`src/rtl/branch_predictor_pkg.sv`:
```
// Shared types and constants for the fetch-stage branch predictor.
// Holds the init/run state encoding and the counter reset value helper.
package branch_predictor_pkg;

  localparam int XLEN = 32;
  typedef logic [XLEN-1:0] word_t;

  typedef enum logic {BP_INIT, BP_RUN} bp_state_t;

  localparam int BP_MAX_CTR_W = 4;

  // Weakly not-taken: the largest value whose MSB is still clear.
  function automatic int weak_not_taken(input int w);
    return (1 << (w - 1)) - 1;
  endfunction

endpackage

```
`src/rtl/branch_predictor_sat_counter.sv`:
```
// Combinational saturating up/down step for a W-bit prediction counter.
// Holds at all-ones when counting up and at zero when counting down.
module sat_counter_next #(
  parameter int W = 2
) (
  input  logic [W-1:0] ctr,
  input  logic         up,
  output logic [W-1:0] ctr_next
);

  always_comb begin
    ctr_next = ctr;
    if (up) begin
      if (ctr != '1) ctr_next = ctr + W'(1);
    end else begin
      if (ctr != '0) ctr_next = ctr - W'(1);
    end
  end

endmodule

```
`src/rtl/branch_predictor.sv`:
```
// Fetch-stage branch predictor: PHT of saturating counters, optional gshare
// indexing, tagged BTB, and a one-entry-per-cycle table initialisation FSM.
module branch_predictor
  import branch_predictor_pkg::*;
#(
  parameter int ENTRIES = 64,
  parameter int CTR_W   = 2,
  parameter int TAG_W   = 8,
  parameter int GHR_W   = 0
) (
  input  logic            clk,
  input  logic            rst,
  input  logic            flush_i,
  output logic            ready_o,
  input  logic [XLEN-1:0] pred_pc_i,
  output logic            pred_hit_o,
  output logic            pred_taken_o,
  output logic [XLEN-1:0] pred_target_o,
  input  logic            upd_valid_i,
  input  logic [XLEN-1:0] upd_pc_i,
  input  logic            upd_taken_i,
  input  logic [XLEN-1:0] upd_target_i
);

  localparam int IDX_W = $clog2(ENTRIES);
  localparam int TAG_LO = IDX_W + 2;
  localparam int TAG_HI = TAG_W + IDX_W + 1;
  localparam logic [CTR_W-1:0] CTR_INIT = CTR_W'(weak_not_taken(CTR_W));

  typedef struct packed {
    logic             valid;
    logic [TAG_W-1:0] tag;
    logic [XLEN-1:0]  target;
  } btb_entry_t;

  logic [CTR_W-1:0] pht [ENTRIES];
  btb_entry_t       btb [ENTRIES];

  bp_state_t        state, state_next;
  logic [IDX_W-1:0] init_idx, init_idx_next;

  logic [IDX_W-1:0] pred_bidx, pred_pidx, upd_bidx, upd_pidx;
  logic [TAG_W-1:0] pred_tag, upd_tag;
  logic             upd_en;

  assign pred_bidx = pred_pc_i[IDX_W+1:2];
  assign pred_tag  = pred_pc_i[TAG_HI:TAG_LO];
  assign upd_bidx  = upd_pc_i[IDX_W+1:2];
  assign upd_tag   = upd_pc_i[TAG_HI:TAG_LO];

  logic unused_pc_bits;
  assign unused_pc_bits = ^{pred_pc_i[1:0], pred_pc_i[XLEN-1:TAG_HI+1],
                            upd_pc_i[1:0], upd_pc_i[XLEN-1:TAG_HI+1]};

  // Updates only land in RUN; a concurrent flush wins and drops them.
  assign upd_en = (state == BP_RUN) && upd_valid_i && !flush_i && !rst;

  always_ff @(posedge clk) begin
    if (rst) begin
      state    <= BP_INIT;
      init_idx <= '0;
    end else begin
      state    <= state_next;
      init_idx <= init_idx_next;
    end
  end

  always_comb begin
    state_next    = state;
    init_idx_next = init_idx;
    case (state)
      BP_INIT: begin
        if (flush_i) begin
          init_idx_next = '0;
        end else begin
          init_idx_next = init_idx + IDX_W'(1);
          if (init_idx == IDX_W'(ENTRIES - 1)) state_next = BP_RUN;
        end
      end
      BP_RUN: begin
        if (flush_i) begin
          state_next    = BP_INIT;
          init_idx_next = '0;
        end
      end
      default: begin
        state_next    = BP_INIT;
        init_idx_next = '0;
      end
    endcase
  end

  assign ready_o = (state == BP_RUN);

  // gshare folds the pre-shift history into the PHT index; bimodal uses bidx directly.
  generate
    if (GHR_W > 0) begin : g_gshare
      logic [GHR_W-1:0] ghr;
      always_ff @(posedge clk) begin
        if (rst || flush_i) begin
          ghr <= '0;
        end else if (upd_en) begin
          ghr <= GHR_W'({ghr, upd_taken_i});
        end
      end
      assign pred_pidx = pred_bidx ^ IDX_W'(ghr);
      assign upd_pidx  = upd_bidx ^ IDX_W'(ghr);
    end else begin : g_bimodal
      assign pred_pidx = pred_bidx;
      assign upd_pidx  = upd_bidx;
    end
  endgenerate

  btb_entry_t       pred_entry;
  logic [CTR_W-1:0] pred_ctr;
  logic             pred_hit_raw;

  assign pred_entry    = btb[pred_bidx];
  assign pred_ctr      = pht[pred_pidx];
  assign pred_hit_raw  = pred_entry.valid && (pred_entry.tag == pred_tag);
  assign pred_hit_o    = ready_o && pred_hit_raw;
  assign pred_taken_o  = pred_hit_o && pred_ctr[CTR_W-1];
  assign pred_target_o = pred_hit_o ? pred_entry.target : '0;

  logic [CTR_W-1:0] upd_ctr_next;

  sat_counter_next #(.W(CTR_W)) u_ctr_next (
    .ctr      (pht[upd_pidx]),
    .up       (upd_taken_i),
    .ctr_next (upd_ctr_next)
  );

  logic             pht_we, btb_we;
  logic [IDX_W-1:0] pht_waddr, btb_waddr;
  logic [CTR_W-1:0] pht_wdata;
  btb_entry_t       btb_wdata;

  // Single write port per table: INIT sweep owns it, otherwise the update path.
  always_comb begin
    pht_we    = 1'b0;
    pht_waddr = init_idx;
    pht_wdata = CTR_INIT;
    btb_we    = 1'b0;
    btb_waddr = init_idx;
    btb_wdata = '0;
    if (state == BP_INIT) begin
      pht_we = 1'b1;
      btb_we = 1'b1;
    end else if (upd_en) begin
      pht_we    = 1'b1;
      pht_waddr = upd_pidx;
      pht_wdata = upd_ctr_next;
      if (upd_taken_i) begin
        btb_we           = 1'b1;
        btb_waddr        = upd_bidx;
        btb_wdata.valid  = 1'b1;
        btb_wdata.tag    = upd_tag;
        btb_wdata.target = upd_target_i;
      end
    end
  end

  always_ff @(posedge clk) begin
    if (pht_we) pht[pht_waddr] <= pht_wdata;
    if (btb_we) btb[btb_waddr] <= btb_wdata;
  end

endmodule

```
`config.mk`:
```
export PLATFORM = ihp-sg13g2
export DESIGN_NAME = branch_predictor
export DESIGN_NICKNAME = d
export VERILOG_FILES = /design/src/rtl/branch_predictor_pkg.sv /design/src/rtl/branch_predictor_sat_counter.sv /design/src/rtl/branch_predictor.sv
export SDC_FILE = /design/constraint.sdc
export NUM_CORES = 2
export LEC_CHECK = 0
export BUFFER_PORTS_ARGS = -buffer_cell sg13g2_buf_4
export CAP_MARGIN = 20
export CORE_MARGIN = 18
export CORE_UTILIZATION = 25
export DETAILED_ROUTE_END_ITERATION = 8
export HOLD_SLACK_MARGIN = 0.06
export SLEW_MARGIN = 10
export SYNTH_ARGS = -nofsm -noshare
export SYNTH_HDL_FRONTEND = slang
export SYNTH_SLANG_ARGS = --single-unit
```
`constraint.sdc`:
```
create_clock -name clk -period 3.7 [get_ports clk]
set_input_delay 0.37 -clock clk [delete_from_list [all_inputs] [get_ports clk]]
set_output_delay 0.37 -clock clk [all_outputs]
set_load 0.03 [all_outputs]
```
`ihp-sg13g2_excerpts/config.mk`:
```
# Excerpt of ihp-sg13g2/config.mk
# A value set with ?= is a default, which the design's own settings replace.
export DONT_USE_CELLS += \
sg13g2_lgcp_1 \
sg13g2_sighold \
sg13g2_slgcp_1 \
sg13g2_dfrbp_2
export IO_PLACER_V ?= Metal2
export IO_PLACER_H ?= Metal3
export MIN_ROUTING_LAYER    ?= Metal2
export MAX_ROUTING_LAYER    ?= Metal5
```
`ihp-sg13g2_excerpts/tech.lef`:
```
# Excerpt of ihp-sg13g2/lef/sg13g2_tech.lef
LAYER Metal2
  TYPE ROUTING ;
  DIRECTION VERTICAL ;
  PITCH 0.48 ;
  WIDTH 0.20 ;
END Metal2
LAYER Metal3
  TYPE ROUTING ;
  DIRECTION HORIZONTAL ;
  PITCH 0.42 ;
  WIDTH 0.20 ;
END Metal3
LAYER Metal4
  TYPE ROUTING ;
  DIRECTION VERTICAL ;
  PITCH 0.48 ;
  WIDTH 0.20 ;
END Metal4
LAYER Metal5
  TYPE ROUTING ;
  DIRECTION HORIZONTAL ;
  PITCH 0.42 ;
  WIDTH 0.20 ;
END Metal5
# Excerpt of ihp-sg13g2/lef/sg13g2_stdcell.lef
SITE CoreSite
  CLASS CORE ;
  SIZE 0.48 BY 3.78 ;
END CoreSite
```
`ihp-sg13g2_excerpts/setRC.tcl`:
```
# Excerpt of ihp-sg13g2/setRC.tcl
# kohm/um and pF/um, for estimates until the routed wires are extracted.
set_layer_rc -layer Metal2 -resistance 2.53519E-03 -capacitance 1.69121E-04
set_layer_rc -layer Metal3 -resistance 1.54329E-03 -capacitance 1.82832E-04
set_layer_rc -layer Metal4 -resistance 6.31424E-04 -capacitance 1.66454E-04
set_layer_rc -layer Metal5 -resistance 6.84051E-04 -capacitance 8.57431E-05
set_wire_rc -signal -resistance 2.07259E-03 -capacitance 1.73072E-04
set_wire_rc -clock -resistance 2.48603E-03 -capacitance 1.44812E-04
```
`ihp-sg13g2_excerpts/cells.lib`:
```
/* Parts of the Liberty data used for synthesis and timing (excerpt, values as in the source). It
   holds, for a selection of cell families, the type with the most total area after synthesis. It
   also covers part of the worst setup path after layout. Some of that path's arcs have their delay
   table, with only the index points near the path's slews and loads. Where several tables fit an
   arc's edges, the slowest sets its delay; tables that set no delay on this path are left out.
   Other cells, attributes and tables are omitted. */
/* ihp-sg13g2/lib/sg13g2_stdcell_typ_1p20V_25C.lib */
library (sg13g2_stdcell_typ_1p20V_25C) {
  delay_model : table_lookup;
  capacitive_load_unit (1,pf);
  leakage_power_unit : "1pW";
  time_unit : "1ns";
  voltage_unit : "1V";
  nom_temperature : 25;
  nom_voltage : 1.2;
  operating_conditions (sg13g2_stdcell_typ_1p20V_25C) {
    process : 1;
    temperature : 25;
    voltage : 1.2;
  }
  lu_table_template (TIMING_DELAY_7x7ds1) {
    variable_1 : input_net_transition;
    variable_2 : total_output_net_capacitance;
  }
  cell (sg13g2_a221oi_1) {
    area : 14.5152;
    pin (Y) {
      direction : "output";
      function : "!((A1*A2)+(B1*B2)+C1)";
      timing () {
        related_pin : "B2";
        timing_sense : negative_unate;
        timing_type : combinational;
        when : "(A1 * !A2 * B1 * !C1)";
        cell_rise (TIMING_DELAY_7x7ds1) {
          index_1 ("0.0966, 0.174, 0.3294, 0.6408");
          index_2 ("0.0234, 0.039");
          values ( \
            "0.33759, 0.475176", \
            "0.364341, 0.502094", \
            "0.415989, 0.55627", \
            "0.5061, 0.657984" \
          );
        }
      }
    }
    pin (A1) {
      direction : "input";
      capacitance : 0.00296655;
      rise_capacitance : 0.00294125;
      fall_capacitance : 0.00299185;
    }
    pin (A2) {
      direction : "input";
      capacitance : 0.00300247;
      rise_capacitance : 0.00305076;
      fall_capacitance : 0.00295419;
    }
    pin (B1) {
      direction : "input";
      capacitance : 0.00292453;
      rise_capacitance : 0.00291621;
      fall_capacitance : 0.00293285;
    }
    pin (B2) {
      direction : "input";
      capacitance : 0.00302059;
      rise_capacitance : 0.00308525;
      fall_capacitance : 0.00295594;
    }
    pin (C1) {
      direction : "input";
      capacitance : 0.0028559;
      rise_capacitance : 0.00293337;
      fall_capacitance : 0.00277843;
    }
  }
  cell (sg13g2_and4_1) {
    area : 14.5152;
    pin (X) {
      direction : "output";
      function : "(A*B*C*D)";
      timing () {
        related_pin : "C";
        timing_sense : positive_unate;
        timing_type : combinational;
        cell_fall (TIMING_DELAY_7x7ds1) {
          index_1 ("0.0186, 0.0966");
          index_2 ("0.001, 0.0234, 0.039");
          values ( \
            "0.072987, 0.131599, 0.166804", \
            "0.111721, 0.171103, 0.206437" \
          );
        }
      }
    }
    pin (A) {
      direction : "input";
      capacitance : 0.00236977;
      rise_capacitance : 0.0023564;
      fall_capacitance : 0.00238314;
    }
    pin (B) {
      direction : "input";
      capacitance : 0.00249579;
      rise_capacitance : 0.00253026;
      fall_capacitance : 0.00246131;
    }
    pin (C) {
      direction : "input";
      capacitance : 0.00249119;
      rise_capacitance : 0.00253497;
      fall_capacitance : 0.00244741;
    }
    pin (D) {
      direction : "input";
      capacitance : 0.00249915;
      rise_capacitance : 0.00255237;
      fall_capacitance : 0.00244592;
    }
  }
  cell (sg13g2_buf_1) {
    area : 7.2576;
    pin (X) {
      direction : "output";
      function : "A";
      timing () {
        related_pin : "A";
        timing_sense : positive_unate;
        timing_type : combinational;
        cell_rise (TIMING_DELAY_7x7ds1) {
          index_1 ("0.0186, 0.0966");
          index_2 ("0.001, 0.0234, 0.039, 0.0648, 0.108");
          values ( \
            "0.0497009, 0.115315, 0.158891, 0.230819, 0.350969", \
            "0.0829743, 0.149228, 0.192875, 0.26469, 0.385024" \
          );
        }
      }
    }
    pin (A) {
      direction : "input";
      capacitance : 0.00226339;
      rise_capacitance : 0.00229273;
      fall_capacitance : 0.00223405;
    }
  }
  cell (sg13g2_buf_8) {
    area : 23.5872;
    cell_leakage_power : 692.69;
    pin (X) {
      direction : "output";
      function : "A";
    }
    pin (A) {
      direction : "input";
      capacitance : 0.00856578;
      rise_capacitance : 0.00870885;
      fall_capacitance : 0.00842272;
    }
  }
  cell (sg13g2_dfrbpq_1) {
    area : 48.9888;
    cell_leakage_power : 510.516;
    pin (Q) {
      direction : "output";
      function : "IQ";
    }
    pin (CLK) {
      direction : "input";
      capacitance : 0.00276968;
      rise_capacitance : 0.00296935;
      fall_capacitance : 0.00253673;
    }
    pin (D) {
      direction : "input";
      capacitance : 0.00141962;
      rise_capacitance : 0.00140953;
      fall_capacitance : 0.00142972;
    }
    pin (RESET_B) {
      direction : "input";
      capacitance : 0.00508666;
      rise_capacitance : 0.00509659;
      fall_capacitance : 0.00507838;
    }
    ff (IQ,IQN) {
      clear : "RESET_B'";
      clocked_on : "CLK";
      next_state : "D";
    }
  }
  cell (sg13g2_mux2_1) {
    area : 18.144;
    pin (X) {
      direction : "output";
      function : "(!S*A0)+(S*A1)";
      timing () {
        related_pin : "S";
        timing_sense : negative_unate;
        timing_type : combinational;
        when : "(A0 * !A1)";
        cell_fall (TIMING_DELAY_7x7ds1) {
          index_1 ("0.0186, 0.0966, 0.174");
          index_2 ("0.001, 0.0234");
          values ( \
            "0.138607, 0.204684", \
            "0.171992, 0.237997", \
            "0.193266, 0.259153" \
          );
        }
      }
    }
    pin (A0) {
      direction : "input";
      capacitance : 0.00278055;
      rise_capacitance : 0.00282301;
      fall_capacitance : 0.00273808;
    }
    pin (A1) {
      direction : "input";
      capacitance : 0.00288461;
      rise_capacitance : 0.0029269;
      fall_capacitance : 0.00284232;
    }
    pin (S) {
      direction : "input";
      capacitance : 0.00505031;
      rise_capacitance : 0.00509659;
      fall_capacitance : 0.00500403;
    }
  }
  cell (sg13g2_mux4_1) {
    area : 38.1024;
    cell_leakage_power : 464.975;
    pin (X) {
      direction : "output";
      function : "(A0*(!S0*!S1))+(A1*(S0*!S1))+(A2*(!S0*S1))+(A3*(S0*S1))";
    }
    pin (A0) {
      direction : "input";
      capacitance : 0.0027824;
      rise_capacitance : 0.00282588;
      fall_capacitance : 0.00273892;
    }
    pin (A1) {
      direction : "input";
      capacitance : 0.00275974;
      rise_capacitance : 0.00280055;
      fall_capacitance : 0.00271894;
    }
    pin (A2) {
      direction : "input";
      capacitance : 0.00278105;
      rise_capacitance : 0.0028228;
      fall_capacitance : 0.0027393;
    }
    pin (A3) {
      direction : "input";
      capacitance : 0.00284281;
      rise_capacitance : 0.00288339;
      fall_capacitance : 0.00280222;
    }
    pin (S0) {
      direction : "input";
      capacitance : 0.00824878;
      rise_capacitance : 0.00983066;
      fall_capacitance : 0.0066669;
    }
    pin (S1) {
      direction : "input";
      capacitance : 0.00501805;
      rise_capacitance : 0.0050733;
      fall_capacitance : 0.0049628;
    }
  }
  cell (sg13g2_nand2_1) {
    area : 7.2576;
    cell_leakage_power : 81.2456;
    pin (Y) {
      direction : "output";
      function : "!(A*B)";
    }
    pin (A) {
      direction : "input";
      capacitance : 0.00288593;
      rise_capacitance : 0.00292764;
      fall_capacitance : 0.00284422;
    }
    pin (B) {
      direction : "input";
      capacitance : 0.00297812;
      rise_capacitance : 0.00309603;
      fall_capacitance : 0.0028602;
    }
  }
  cell (sg13g2_nand4_1) {
    area : 10.8864;
    pin (Y) {
      direction : "output";
      function : "!(A*B*C*D)";
      timing () {
        related_pin : "D";
        timing_sense : negative_unate;
        timing_type : combinational;
        cell_fall (TIMING_DELAY_7x7ds1) {
          index_1 ("0.0966, 0.174");
          index_2 ("0.001, 0.0234");
          values ( \
            "0.108794, 0.289985", \
            "0.1265, 0.313436" \
          );
        }
      }
    }
    pin (A) {
      direction : "input";
      capacitance : 0.00287103;
      rise_capacitance : 0.00290247;
      fall_capacitance : 0.00283958;
    }
    pin (B) {
      direction : "input";
      capacitance : 0.00301034;
      rise_capacitance : 0.00310698;
      fall_capacitance : 0.00291369;
    }
    pin (C) {
      direction : "input";
      capacitance : 0.00302907;
      rise_capacitance : 0.00313842;
      fall_capacitance : 0.00291972;
    }
    pin (D) {
      direction : "input";
      capacitance : 0.00299934;
      rise_capacitance : 0.00312127;
      fall_capacitance : 0.00287742;
    }
  }
  cell (sg13g2_nor4_2) {
    area : 21.7728;
    pin (Y) {
      direction : "output";
      function : "!(A+B+C+D)";
      timing () {
        related_pin : "A";
        timing_sense : negative_unate;
        timing_type : combinational;
        cell_rise (TIMING_DELAY_7x7ds1) {
          index_1 ("0.0186, 0.0966");
          index_2 ("0.001, 0.0468");
          values ( \
            "0.111204, 0.386114", \
            "0.13666, 0.41212" \
          );
        }
      }
    }
    pin (A) {
      direction : "input";
      capacitance : 0.00575888;
      rise_capacitance : 0.00569235;
      fall_capacitance : 0.0058254;
    }
    pin (B) {
      direction : "input";
      capacitance : 0.00571716;
      rise_capacitance : 0.00569981;
      fall_capacitance : 0.0057345;
    }
    pin (C) {
      direction : "input";
      capacitance : 0.00567206;
      rise_capacitance : 0.00570015;
      fall_capacitance : 0.00564397;
    }
    pin (D) {
      direction : "input";
      capacitance : 0.00553397;
      rise_capacitance : 0.00571868;
      fall_capacitance : 0.00534926;
    }
  }
  cell (sg13g2_o21ai_1) {
    area : 9.072;
    cell_leakage_power : 126.64;
    pin (Y) {
      direction : "output";
      function : "!((A1+A2)*B1)";
    }
    pin (A1) {
      direction : "input";
      capacitance : 0.00337155;
      rise_capacitance : 0.00346418;
      fall_capacitance : 0.00327892;
    }
    pin (A2) {
      direction : "input";
      capacitance : 0.0033406;
      rise_capacitance : 0.00352754;
      fall_capacitance : 0.00315366;
    }
    pin (B1) {
      direction : "input";
      capacitance : 0.00320963;
      rise_capacitance : 0.00329962;
      fall_capacitance : 0.00311964;
    }
  }
  cell (sg13g2_xor2_1) {
    area : 14.5152;
    pin (X) {
      direction : "output";
      function : "(A^B)";
      timing () {
        related_pin : "B";
        timing_sense : positive_unate;
        timing_type : combinational;
        when : "!A";
        cell_rise (TIMING_DELAY_7x7ds1) {
          index_1 ("0.0186, 0.0966, 0.174");
          index_2 ("0.001, 0.0234");
          values ( \
            "0.0748588, 0.203347", \
            "0.106176, 0.236836", \
            "0.127468, 0.258204" \
          );
        }
      }
    }
    pin (A) {
      direction : "input";
      capacitance : 0.00574527;
      rise_capacitance : 0.00581365;
      fall_capacitance : 0.00567688;
    }
    pin (B) {
      direction : "input";
      capacitance : 0.00513561;
      rise_capacitance : 0.00521677;
      fall_capacitance : 0.00505445;
    }
  }
}
```
Use of the excerpt's cells after synthesis
instances and area
  cell              number  total area (µm²)
  dfrbpq_1          2759    135160.1
  mux4_1            857     32653.8
  o21ai_1           2649    24031.7
  nand2_1           2778    20161.6
  buf_8             485     11439.8
  mux2_1            206     3737.7
  buf_1             293     2126.5
  xor2_1            11      159.7
  a221oi_1          9       130.6
  nand4_1           10      108.9
  and4_1            5       72.6
  nor4_2            1       21.8
  other types (28)  840     9448.7
  total             10903   239253.3

Slew, load and delay along the final worst setup path
With extracted wires. A load is pins plus wire; the timer also models wire resistance, so a delay can differ from the table's value at that load.

launch
  path kind = input to output
  arrival at the input port = 0.3700 ns

arc by arc
  cell      arc      edge in and out  input wire delay (ns)  input slew (ns)  fanout  output load (pF)  cell delay (ns)  arrival at the output (ns)
  buf_4     A to X   rise to rise     0.0001                 0.0002           5       0.0707            0.1144           0.4845
  buf_1     A to X   rise to rise     0.0024                 0.0855           5       0.0610            0.2487           0.7357
  buf_2     A to X   rise to rise     0.0007                 0.2524           5       0.0546            0.2207           0.9570
  mux2_1    S to X   rise to fall     0.0006                 0.1196           1       0.0060            0.1930           1.1507
  or3_1     C to X   fall to fall     0.0001                 0.0425           1       0.0031            0.1284           1.2792
  and4_1    C to X   fall to fall     0.0000                 0.0342           1       0.0104            0.1053           1.3845
  nor4_2    A to Y   fall to rise     0.0002                 0.0449           1       0.0082            0.1632           1.5478
  xor2_1    B to X   rise to rise     0.0001                 0.1308           1       0.0095            0.1653           1.7132
  nand4_1   D to Y   rise to fall     0.0001                 0.1049           1       0.0136            0.2126           1.9259
  a221oi_1  B2 to Y  fall to rise     0.0003                 0.2260           1       0.0264            0.4076           2.3338
  buf_8     A to X   rise to rise     0.0009                 0.3870           3       0.0727            0.1930           2.5277
  buf_8     A to X   rise to rise     0.0052                 0.0612           8       0.0958            0.1081           2.6411
  buf_1     A to X   rise to rise     0.0124                 0.0654           8       0.0271            0.1458           2.7992
  and3_1    A to X   rise to rise     0.0002                 0.1164           1       0.0080            0.1514           2.9508
  buf_4     A to X   rise to rise     0.0001                 0.0510           1       0.0332            0.1144           3.0653

end of the path
  arrival = 3.0658 ns
  required time = 3.3300 ns
  setup slack = 0.2642 ns

==> qor.txt <==
Status = complete, but fails checks
Failing checks = fanout limit
Starting density of the core = 25.09%
Worst-path fanout max = 8
Share of cells above drive strength 1 = 6.757%
I/O pins = 136
Horiz. Die Dim = 1.014 mm
FMAX = 291.1 MHz
Area grow syn2layout = 16.19%
#FFs+latches synth = 2759
GRT Overall Usage = 6.470%
Register Area = 135200 sq um
Largest net degree at the start of global routing = 9
Root buf cell = buf_16
CP Launch Type = primary input
Seq/Total Area, Yosys = 56.49%
RSZ-0062 raised after global routing = false
Final core occ = 29.15%
Least-Margin Pin Slew = 0.9073 ns
Cell Area, Synth = 239300 sq um
Number of global-route vias before repair = 92240
Postcts setup bufs = 0
Cells after Synth = 10900
Compound-Gate Fraction of Synth Area = 10.30%
Post-synth cell types = 40
Syn_area_per_cell = 21.94 sq um
Final hold viol count = 0
Most numerous cell in the Yosys netlist = nand2_1
Die H = 1.014 mm
Post-synthesis mux area share = 15.21%
Core area = 953600 sq um
Area of the multi-input gates = 84370 sq um
GP Congestion = 0.4672
HP Class = reg2reg
Pins over their fanout limit = 4
Final wirelength = 538.0 mm
Fin cells = 14880
Via density = 6.040
Simple-Gate Fraction of Synth Area = 9.659%
# resized after CTS = 0
Worst-Skew Late Latency = 0.49 ns
Initial drt markers = 4673
MaxCap Viol Count = 0
Post-route cell area = 278000 sq um
Slew Limit Fails = 0
First-pass GRT wire length = 766.5 mm
H-Tree Depth = 6
Clk sinks = 2759
Synth warnings = 1
Inst Count DP = 14380
Num CTS Buffers = 418
Setup TNS = 0 ns
Main combinational cell family by area after synthesis = multiplexers
Port bufs = 99
Final worst-path cycle share = 92.86%
Synth Flop Type = dfrbpq_1
CTS Hold Buffers Added = 16
Cell accounting for the most synthesized area = dfrbpq_1
DR DRC count = 0
TritonRoute pass-1 iters = 5
Crit path DAT = 3.07 ns
Period minus WS final = 3.436 ns
Longest Clk Path Bufs = 4
Setup Slack @ Placement = 0.2121 ns
Placed Area = 256700 sq um
Max rail drop VDD = 0.009482 V
Crit path required time = 3.33 ns
Clk slew on worst S/H paths = 0.02 ns
Post-synthesis xor/xnor area fraction = 0.09707%
Leakage = 43850 nW
Avg WL per Cell = 36.15 microns
Synth top cells by count = 2778 x nand2_1, 2759 x dfrbpq_1, 2649 x o21ai_1
CTS tree = done
Layout Nets = 14920
Initial antenna violation count = 12
Final setup fails = 0
CP Class = in2out
Vias = 89890
PnR worst setup slack = 0.2642 ns
Worst Skew = 0.02792 ns
Post-route antenna net violation count = 0
Flop2flop setup slack = 0.70 ns
Total die area = 1029000 sq um
Element type at the critical path end = output pin
Pwr per Cell Area = 251.3 nW/um^2
Global route total overflow = 0
Hpwl dp = 420.9 mm
Core Rows = 258
Synth area leaders = dfrbpq_1 56%, mux4_1 14%, o21ai_1 10%
Normalized max-slew margin = 63.82%
Top-area cell type share of the netlist area = 56.49%
N_taps = 0
Fill count = 61300
-- through the flow --
step | hold slack [ns] | power, W
5_1_grt | 0.06182 | 0.07107
3_5_place_dp | 0.2752 | 0.04278
6_report | 0.2788 | 0.06987
3_3_place_gp | 0.2700 | 0.04278
4_1_cts | 0.06967 | 0.06980
2_1_floorplan | 0.2621 | 0.04249
-- layout make-up --
| cell class | instances | share of cell area, % |
|---|---|---|
| clock buffer | 457 | 7.457 |
| timing repair buffer | 2003 | 6.299 |
| antenna | 24 | 0.04699 |
| inverter | 8 | 0.01762 |
| sequential | 2759 | 48.62 |
| tie | 2759 | 7.203 |
| multi-input combinational | 6872 | 30.35 |
| clock inverter | 1 | 0.001958 |
-- cells by family (layout without fill, tap and decap cells) --
kind of cell | after synthesis | count (layout)
DFF | 2759 | 2759
xor gates and xnor gates | 16 | 16
AOI/OAI and AO/OA | 2702 | 2702
buffers and inverters | 1271 | 2469
other | 1 | 2783
and+or+nand+nor | 3091 | 3091
muxes | 1063 | 1063
-- critical path, cell delays in order --
cell      delay (ns)
buf_4           0.11
buf_1           0.25
buf_2           0.22
mux2_1          0.19
or3_1           0.13
and4_1          0.11
nor4_2          0.16
xor2_1          0.17
nand4_1         0.21
a221oi_1        0.41
buf_8           0.19
buf_8           0.11
buf_1           0.15
and3_1          0.15
buf_4           0.11
-- worst paths after layout --
kind                start                end  cells past startpoint
max          pred_pc_i[4]  pred_target_o[12]                     15
min           btb[41][31]        btb[41][31]                      2
max reg2reg       ready_o         btb[45][9]                     10
min reg2reg   btb[41][31]        btb[41][31]                      2
-- flip-flops by register name, summed over array words and instances, names as in the netlist --
| name | flops |
|---|---|
| btb | 2624 |
| init_idx | 6 |
| pht | 128 |
| ready_o | 1 |
-- layout by cell type, fill, tap and decap left out, drive strengths merged --
cell	count
o21ai	2649
and3	37
mux4	857
a221oi	9
antennanp	24
nand2	2781
nand3	34
nand2b	20
xor2	11
nor3	18
and4	5
mux2	206
dlygate4sd3	25
nor2	114
or4	3
xnor2	5
tiehi	2759
nor2b	19
nand4	10
buf	2435
a21o	6
or2	23
nor4	5
and2	16
inv	9
a21oi	19
a22oi	19
nand3b	3
dfrbpq	2759
or3	3
-- layer usage --
layer	wire length [microns]	global-route usage (%)	vias up
Metal1	-	-	46340
Metal2	261700	14.12	42150
Metal3	264100	11.79	1369
Metal4	11590	0.09464	36
Metal5	720	0.02141	-
-- where the power goes --
| group | internal, W | switching (W) |
|---|---|---|
| Clock | 0.0179 | 0.00937 |
| Combinational | 0.00113 | 0.000968 |
| Sequential | 0.0404 | 0.00000567 |
| Total | 0.0595 | 0.0103 |
(Power assumes the default switching activity.)
